$ cat config.mk
export PLATFORM = asap7
export DESIGN_NAME = instr_fetch_queue
export DESIGN_NICKNAME = d
export VERILOG_FILES = /design/src/rtl/instr_fetch_queue.sv
export SDC_FILE = /design/constraint.sdc
export NUM_CORES = 1
export LEC_CHECK = 0
export BUFFER_PORTS_ARGS = -buffer_cell BUFx2_ASAP7_75t_R
export CAP_MARGIN = 20
export CORE_ASPECT_RATIO = 2
export CORE_UTILIZATION = 35
export CORNER = BC
export CTS_BUF_LIST = BUFx16f_ASAP7_75t_R
export CTS_CLUSTER_DIAMETER = 40
export CTS_CLUSTER_SIZE = 8
export DETAILED_ROUTE_END_ITERATION = 10
export PLACE_DENSITY_LB_ADDON = 0.08
export SLEW_MARGIN = 10
export SYNTH_ARGS = -nofsm -noshare
export SYNTH_HDL_FRONTEND = slang
export SYNTH_SLANG_ARGS = --single-unit
$ cat constraint.sdc
# times in ps, capacitances in fF
create_clock -name clk -period 290 [get_ports clk]
set_input_delay 14.5 -clock clk [delete_from_list [all_inputs] [get_ports clk]]
set_output_delay 14.5 -clock clk [all_outputs]
set_load 0.5 [all_outputs]
$ cat src/rtl/instr_fetch_queue.sv
// Instruction fetch queue: single-outstanding fetch FSM filling a DEPTH-entry {pc, instr} FIFO.
// Optional misaligned-redirect trap compiled in with FETCH_ALIGN_CHECK_EN.
module instr_fetch_queue #(
  parameter int unsigned DEPTH    = 4,
  parameter logic [31:0] RESET_PC = 32'h0000_0000
) (
  input  logic        clk,
  input  logic        rst_n,
  output logic        imem_req,
  output logic [31:0] imem_addr,
  input  logic        imem_ack,
  input  logic        imem_rvalid,
  input  logic [31:0] imem_rdata,
  input  logic        redirect_valid,
  input  logic [31:0] redirect_pc,
  output logic        out_valid,
  input  logic        out_ready,
  output logic [31:0] out_instr,
  output logic [31:0] out_pc,
  output logic        align_err
);

  localparam int unsigned PtrW = $clog2(DEPTH);
  localparam int unsigned CntW = PtrW + 1;
  localparam logic [CntW-1:0] DepthCnt = CntW'(DEPTH);

  typedef enum logic [1:0] {StIdle, StReq, StWait, StDrop} state_e;

  state_e          state_q, state_d;
  logic [31:0]     fetch_pc_q, fetch_pc_d;
  logic [PtrW-1:0] wr_ptr_q, rd_ptr_q;
  logic [CntW-1:0] count_q, cnt_after_push;
  logic [31:0]     instr_mem [DEPTH];
  logic [31:0]     pc_mem    [DEPTH];

  logic        push, pop, can_push;
  logic        redir_bad, halted;
  logic [31:0] redir_pc;

`ifdef FETCH_ALIGN_CHECK_EN
  logic halt_q, align_err_q;

  assign redir_pc  = redirect_pc;
  assign redir_bad = redirect_valid & (redirect_pc[1:0] != 2'b00);

  // A misaligned redirect parks the fetcher until the next aligned redirect.
  always_ff @(posedge clk or negedge rst_n) begin
    if (!rst_n) begin
      halt_q      <= 1'b0;
      align_err_q <= 1'b0;
    end else if (redirect_valid) begin
      halt_q <= redir_bad;
      if (redir_bad) begin
        align_err_q <= 1'b1;
      end
    end
  end

  assign halted    = halt_q;
  assign align_err = align_err_q;
`else
  logic unused_redirect_lsb;

  assign unused_redirect_lsb = ^redirect_pc[1:0];
  assign redir_pc  = {redirect_pc[31:2], 2'b00};
  assign redir_bad = 1'b0;
  assign halted    = 1'b0;
  assign align_err = 1'b0;
`endif

  assign out_valid      = (count_q != '0);
  assign pop            = out_valid & out_ready & ~redirect_valid;
  assign can_push       = (count_q < DepthCnt) | pop;
  assign cnt_after_push = count_q + CntW'(1) - CntW'(pop);

  always_comb begin
    state_d    = state_q;
    fetch_pc_d = fetch_pc_q;
    push       = 1'b0;
    if (redirect_valid) begin
      if (!redir_bad) begin
        fetch_pc_d = redir_pc;
      end
      unique case (state_q)
        StIdle, StReq: state_d = redir_bad ? StIdle : StReq;
        // A response arriving with the redirect is the stale one; nothing left to drop.
        StWait, StDrop: begin
          if (imem_rvalid) begin
            state_d = redir_bad ? StIdle : StReq;
          end else begin
            state_d = StDrop;
          end
        end
      endcase
    end else begin
      unique case (state_q)
        StIdle: begin
          if (!halted && (count_q < DepthCnt)) begin
            state_d = StReq;
          end
        end
        StReq: begin
          if (imem_ack) begin
            state_d = StWait;
          end
        end
        StWait: begin
          if (imem_rvalid && can_push) begin
            push       = 1'b1;
            fetch_pc_d = fetch_pc_q + 32'd4;
            state_d    = (cnt_after_push < DepthCnt) ? StReq : StIdle;
          end
        end
        StDrop: begin
          if (imem_rvalid) begin
            state_d = halted ? StIdle : StReq;
          end
        end
      endcase
    end
  end

  always_ff @(posedge clk or negedge rst_n) begin
    if (!rst_n) begin
      state_q    <= StIdle;
      fetch_pc_q <= RESET_PC;
    end else begin
      state_q    <= state_d;
      fetch_pc_q <= fetch_pc_d;
    end
  end

  always_ff @(posedge clk or negedge rst_n) begin
    if (!rst_n) begin
      wr_ptr_q <= '0;
      rd_ptr_q <= '0;
      count_q  <= '0;
    end else if (redirect_valid) begin
      wr_ptr_q <= '0;
      rd_ptr_q <= '0;
      count_q  <= '0;
    end else begin
      if (push) begin
        wr_ptr_q <= wr_ptr_q + PtrW'(1);
      end
      if (pop) begin
        rd_ptr_q <= rd_ptr_q + PtrW'(1);
      end
      count_q <= count_q + CntW'(push) - CntW'(pop);
    end
  end

  // Storage needs no reset: the head is masked whenever the queue is empty.
  always_ff @(posedge clk) begin
    if (push) begin
      instr_mem[wr_ptr_q] <= imem_rdata;
      pc_mem[wr_ptr_q]    <= fetch_pc_q;
    end
  end

  assign imem_req  = (state_q == StReq);
  assign imem_addr = imem_req ? fetch_pc_q : 32'h0;
  assign out_instr = out_valid ? instr_mem[rd_ptr_q] : 32'h0;
  assign out_pc    = out_valid ? pc_mem[rd_ptr_q] : 32'h0;

  a_no_push_full: assert property (@(posedge clk) disable iff (!rst_n)
    push |-> ((count_q < DepthCnt) || pop));
  a_no_pop_empty: assert property (@(posedge clk) disable iff (!rst_n)
    pop |-> (count_q != '0));
  a_addr_stable: assert property (@(posedge clk) disable iff (!rst_n)
    (imem_req && !imem_ack && !redirect_valid) |=> (imem_req && $stable(imem_addr)));

endmodule

==> impl_metrics.tcl, run 1 <==
set metrics [dict create \
    ys_ff_latch 287 \
    m2_usage_pct 17.9 \
    leakagePower_uw 0.178 \
    grt_usage_pct 8.79 \
    drt_iter0_drc 187 \
    use_m4_pct 2.10 \
    critical_path_arrival_ps 270 \
    placed_area_um2 221 \
    start_util_pct 35.3 \
    first_pass_iters 3 \
    busiest_layer "M3" \
    grt_pass1_vias 14403 \
    critPathMaxFanout 40 \
    maxSlewHeadroom_pct 50.5 \
    rows 126 \
    final_area_um2 255 \
    insertion_delay_ps 61 \
    tightest_slew_ps 158 \
    final_common_cell "BUFx2" \
    tns_ps 0 \
    cts.path.max_buffers 3 \
    hp-start "imem_rdata[26]" \
    diodes 0 \
    syn_area_um2 205 \
    overflow 0 \
    dr_wl_m3_um 2720 \
    pwr_density_cell_mw_per_mm2 26000 \
    synth.area.top_cells "DFFHQNx1 35%, NAND2x1 10%, OA21x2 8.7%" \
    path_clk_slew_ps 8 \
    final_core_util_pct 43.9 \
    synth_warnings 1 \
    p_seq_share_pct 31.6 \
    ys_types 35 \
    die_y_um 36.2 \
    hold_violations 0 \
    tritoncts "done" \
    numCtsBuffers 41 \
    wirelength_um 5070 \
    comb_power_share_pct 37.7 \
    max_freq_ghz 3.51 \
    grt_max_degree 85 \
    hpwl_um 3170 \
    fill_cells 2993 \
    p_int_uw 4660 \
    worstSetupPathType "register to primary output" \
    drcViolationCount 0 \
    cts-root-buf "BUFx16f" \
    startpoint_type "register" \
    min_path_cells 5 \
    place_congestion 0.525 \
    setup_viol 0 \
    use_m3_pct 20.4 \
    viasPerCell 6.58 \
    critical_path.endpoint_type "primary output" \
    rsz0062_at_grt "yes" \
    numPortBuffers 161 \
    synth_top_area_share_pct 35.3 \
    synth_cells 1601 \
    seq_area_frac_synth_pct 42.5 \
    cp_data_required_time_ps 276 \
    htree_levels 2 \
    final_cell_mix "406 x BUFx2, 248 x DFFHQNx1, 224 x NAND2x1" \
    drv_cap 0 \
    r2r-start "fetch_pc_q[11]$_DFFE_PN0P_" \
    area_growth_pct 24.5 \
    ir_worst_vdd_mv 6.97 \
    fp.dieW_um 19.1 \
    p_sw_share_pct 29.8 \
    synthFlopType "DFFHQNx1" \
    clkPwrFrac_pct 30.7 \
    timing.final.crit_period_ps 285 \
    status "complete, no violations" \
    async_reset_ff_share_pct 13.6 \
    antenna_left 0 \
    hold_class "primary input to register" \
    cp-startpoint "rd_ptr_q[0]$_DFFE_PN0P_" \
    wl_per_cell_um 2.23 \
    coreArea_um2 581 \
    fin_hold_ws_ps 8.00 \
    dr_wl_m4_um 310 \
    rr_worst_depth 6 \
    p_sw_uw 1980 \
    wl_m2_um 1920 \
    final_nets 2077 \
    io_pins 169 \
    slew_viol_final 0 \
    route.vias.total 14920 \
    grt_pass1_wl_um 7640 \
    synth_top_area_cell "DFFHQNx1" \
    drive_gt1_share_pct 48.2 \
    fin_skew_ps 7.31 \
    fin_crit_sh_pct 98.2 \
    syn_avg_cell_area_um2 0.128 \
    dieArea_um2 692 \
    cts_sinks 287 \
]
## power groups by stage
stage / Combinational, uW / Sequential [uW] / Clock [uW]
after floorplan: 1740 / 2100 / 0
after global placement: 2340 / 2130 / 0
after detailed placement: 2340 / 2130 / 0
after CTS: 2470 / 2100 / 2070
after global routing: 2630 / 2110 / 2120
final: 2500 / 2100 / 2040
## per-stage QoR
stage,instances,setup slack [ps],total power (uW)
2_1_floorplan,1643,52.6,3830
3_3_place_gp,1965,38.0,4460
3_5_place_dp,1965,35.6,4470
4_1_cts,2263,8.27,6630
5_1_grt,2268,0.961,6870
6_report,2268,5.29,6640
## registers in the layout (all words and copies together) (netlist names)
register and count:
state_q 2, instr_mem 128, pc_mem 120, wr_ptr_q 2
count_q 3, rd_ptr_q 2, fetch_pc_q 30
## layer usage
metal  part of all wire (%)  vias up
M7                        0        -
M6                        0        0
M5                      2.3        0
M4                      6.1      106
M3                       54      534
M2                       38     8285
M1                        -     5995
## cell families after synthesis
family | synth area share (%)
AO/OA/AOI/OAI | 25.0
XOR/XNOR | 1.88
buffers and inverters | 8.45
adder cells (fa/ha/maj) | 0.164
other | 0.0427
AND/OR/NAND/NOR | 21.9
flip-flops | 42.5
## worst max-delay path: stages, from the launching register on
cell	delay, ps
DFFASRHQNx1	45
BUFx10	22
BUFx3	23
BUFx12f	22
NAND2x1	21
OA211x2	22
OA21x2	15
BUFx2	12
## worst paths after layout
check	to	slack, ps
worst max-delay path	out_instr[26]	5
worst min-delay path	instr_mem[2][26]$_DFFE_PP_	8
max in group asynchronous	fetch_pc_q[9]$_DFFE_PN0P_	214
worst max register to register	fetch_pc_q[31]$_DFFE_PN0P_	30
worst min register to register	pc_mem[0][8]$_DFFE_PP_	36
min in group asynchronous	fetch_pc_q[10]$_DFFE_PN0P_	13
## final cells by class
class	instances	area (um^2)	area share (%)
Inverter	147	6.43	2.52
Tap cell	252	7.35	2.88
Timing Repair Buffer	465	36.7	14.4
Sequential cell	287	87.1	34.2
Clock buffer	43	13.8	5.41
Clock inverter	10	0.539	0.212
Multi-Input combinational cell	1020	101	39.7
Tie cell	44	1.92	0.755
## timing repair
action	CTS	global route
hold buffers	245	0
endpoints found under the setup margin	0	12
resized for setup	0	17
setup buffers	0	4
endpoints found under the hold margin	201	0
## synthesized netlist by cell type (all sizes together), types with 16 or more instances
cell type	n
NAND2	237
DFFHQN	248
OA211	127
OA21	175
INV	147
AO21	122
BUF	145
DFFASRHQN	39
NOR2	91
XNOR2	18
OR3	16
AOI21	46
AND3	21
AND2	104
(Power assumes the default switching activity.)
==> run 2, diff against run 1 <==
--- a/config.mk
+++ b/config.mk
@@ -10,7 +10,6 @@
 export CORE_ASPECT_RATIO = 2
 export CORE_UTILIZATION = 35
 export CORNER = BC
-export CTS_BUF_LIST = BUFx16f_ASAP7_75t_R
 export CTS_CLUSTER_DIAMETER = 40
 export CTS_CLUSTER_SIZE = 8
 export DETAILED_ROUTE_END_ITERATION = 10
==> run 2 against run 1 <==
Maximum frequency up 1.7%. Sequential cell count unchanged. Clock power down 2%. Die area unchanged. Final area up 1.6%. Register-to-register slack worse by 5 ps. Via count up 0.86%. Critical path type unchanged. Largest cell class unchanged.
==> impl_metrics.tcl, run 2 (synthesized netlist as in run 1, its figures left out) <==
set metrics [dict create \
    status "complete, no violations" \
    critical_path_arrival_ps 265 \
    hold_violations 0 \
    rows 126 \
    wl_per_cell_um 2.17 \
    max_freq_ghz 3.57 \
    startpoint_type "register" \
    setup_slack_ps 10.1 \
    dr_wl_m4_um 299 \
    maxSlewHeadroom_pct 46.4 \
    critPathMaxFanout 42 \
    pwr_density_cell_mw_per_mm2 25600 \
    grt_pass1_vias 14694 \
    io_pins 169 \
    final_nets 2140 \
    slew_viol_final 0 \
    final_common_cell "BUFx2" \
    drv_cap 0 \
    start_util_pct 35.3 \
    ir_worst_vdd_mv 6.35 \
    tritoncts "done" \
    leakagePower_uw 0.180 \
    p_sw_uw 1970 \
    clkPwrFrac_pct 30.1 \
    hold_class "primary input to async pin" \
    insertion_delay_ps 72 \
    comb_power_share_pct 38.3 \
    overflow 0 \
    largest_register_ffs 128 \
    tns_ps 0 \
    rsz0062_at_grt "no" \
    wl_m2_um 1930 \
    top_register "instr_mem" \
    final_cell_mix "474 x BUFx2, 248 x DFFHQNx1, 227 x NAND2x1" \
    htree_levels 2 \
    r2r-start "fetch_pc_q[11]$_DFFE_PN0P_" \
    grt_max_degree 85 \
    area_growth_pct 26.4 \
    r2r_slack_ps 25 \
    dr_wl_m3_um 2710 \
    hpwl_um 3170 \
    setup_viol 0 \
    reg.largest.list "instr_mem (128), pc_mem (120), fetch_pc_q (30)" \
    grt_usage_pct 8.82 \
    numPortBuffers 161 \
    dp_slack_ps 35.6 \
    numCtsBuffers 41 \
    place_congestion 0.525 \
    antenna_left 0 \
    cts_sinks 287 \
    rr_worst_depth 6 \
    timing.final.crit_period_ps 280 \
    drcViolationCount 0 \
    fin_crit_sh_pct 96.5 \
    route.vias.total 15048 \
    drt_iter0_drc 196 \
    diodes 0 \
    fill_cells 3021 \
    r2r_end "fetch_pc_q[19]$_DFFE_PN0P_" \
    worstSetupPathType "register to primary output" \
    drive_gt1_share_pct 50.0 \
    fp.dieW_um 19.1 \
    tightest_slew_ps 172 \
    dieArea_um2 692 \
    viasPerCell 6.46 \
    p_seq_share_pct 31.6 \
    critical_path.endpoint_type "primary output" \
    wirelength_um 5060 \
    cts-root-buf "BUFx8" \
    p_int_uw 4660 \
    grt_pass1_wl_um 7710 \
    cts.path.max_buffers 3 \
    p_sw_share_pct 29.7 \
    coreArea_um2 581 \
    cp_data_required_time_ps 276 \
    first_pass_iters 4 \
    path_clk_slew_ps 9 \
    fin_skew_ps 8.96 \
    die_y_um 36.2 \
]
## run 2: cell types whose count changed in the layout (fill, tap and decap cells not counted), sizes merged
cell / previous run / this run
BUF: 508 / 580
INV: 157 / 148
## run 2: critical path, stage by stage, from the launching register on
cell and delay [ps]:
DFFASRHQNx1 45, BUFx10 23, BUFx24 22, NAND2x1 19
OA211x2 22, OA21x2 15, BUFx2 12
## run 2: worst max-delay path by stage
stage | from | end | slack, ps | depth (start not counted)
floorplan | fetch_pc_q[2]$_DFFE_PN0P_ | fetch_pc_q[31]$_DFFE_PN0P_ | 53 | 9
global placement | fetch_pc_q[11]$_DFFE_PN0P_ | fetch_pc_q[31]$_DFFE_PN0P_ | 38 | 6
detailed placement | fetch_pc_q[10]$_DFFE_PN0P_ | fetch_pc_q[31]$_DFFE_PN0P_ | 36 | 6
CTS | count_q[2]$_DFF_PN0_ | out_instr[25] | 0.5 | 5
global route | rd_ptr_q[0]$_DFFE_PN0P_ | out_instr[4] | 0.6 | 6
finish | rd_ptr_q[0]$_DFFE_PN0P_ | out_instr[4] | 10 | 6
## run 2: per-layer routing
metal / global-route usage, % / part of all wire (%) / vias up
M4: 2.04 / 5.9 / 104
M6: 0 / 0 / 0
M2: 17.9 / 38 / 8313
M7: 0 / 0 / -
M1: - / - / 6121
M5: 1.92 / 2.4 / 0
M3: 20.4 / 54 / 510
## run 2: final cells by class
cell class                      count  area, um^2  area share [%]
Clock buffer                       52        13.7            5.31
Clock inverter                      1       0.146          0.0563
Inverter                          147        6.43            2.48
Multi-Input combinational cell   1020         101            39.0
Sequential cell                   287        87.1            33.6
Tap cell                          252        7.35            2.84
Tie cell                           44        1.92           0.743
Timing Repair Buffer              528        41.3            15.9
## run 2: timing repair
item | 4_1_cts | 5_1_grt
gates resized for setup | 0 | 14
endpoints found under the hold margin | 205 | 0
setup buffers | 0 | 7
hold buffers | 305 | 0
setup endpoints to repair | 0 | 48
## run 2: stage by stage
step | utilization [%] | total power (uW) | instance area [um^2] | cells | hold WS [ps]
floorplan | - | 3830 | 207 | 1643 | -2.40
CTS | 44.3 | 6610 | 257 | 2323 | 0.00790
global route | 44.6 | 6860 | 259 | 2331 | 0.470
finish | 44.6 | 6630 | 259 | 2331 | 2.97
detailed placement | 38.1 | 4470 | 221 | 1965 | 27.9
global placement | 38.1 | 4460 | 221 | 1965 | 28.0
## run 2: power by group through the flow
| stage | combinational (uW) | sequential [uW] | clock [uW] |
|---|---|---|---|
| 6_report | 2540 | 2090 | 1990 |
| 5_1_grt | 2670 | 2110 | 2070 |
| 4_1_cts | 2490 | 2090 | 2020 |
| 3_5_place_dp | 2340 | 2130 | 0 |
| 3_3_place_gp | 2340 | 2130 | 0 |
| 2_1_floorplan | 1740 | 2100 | 0 |
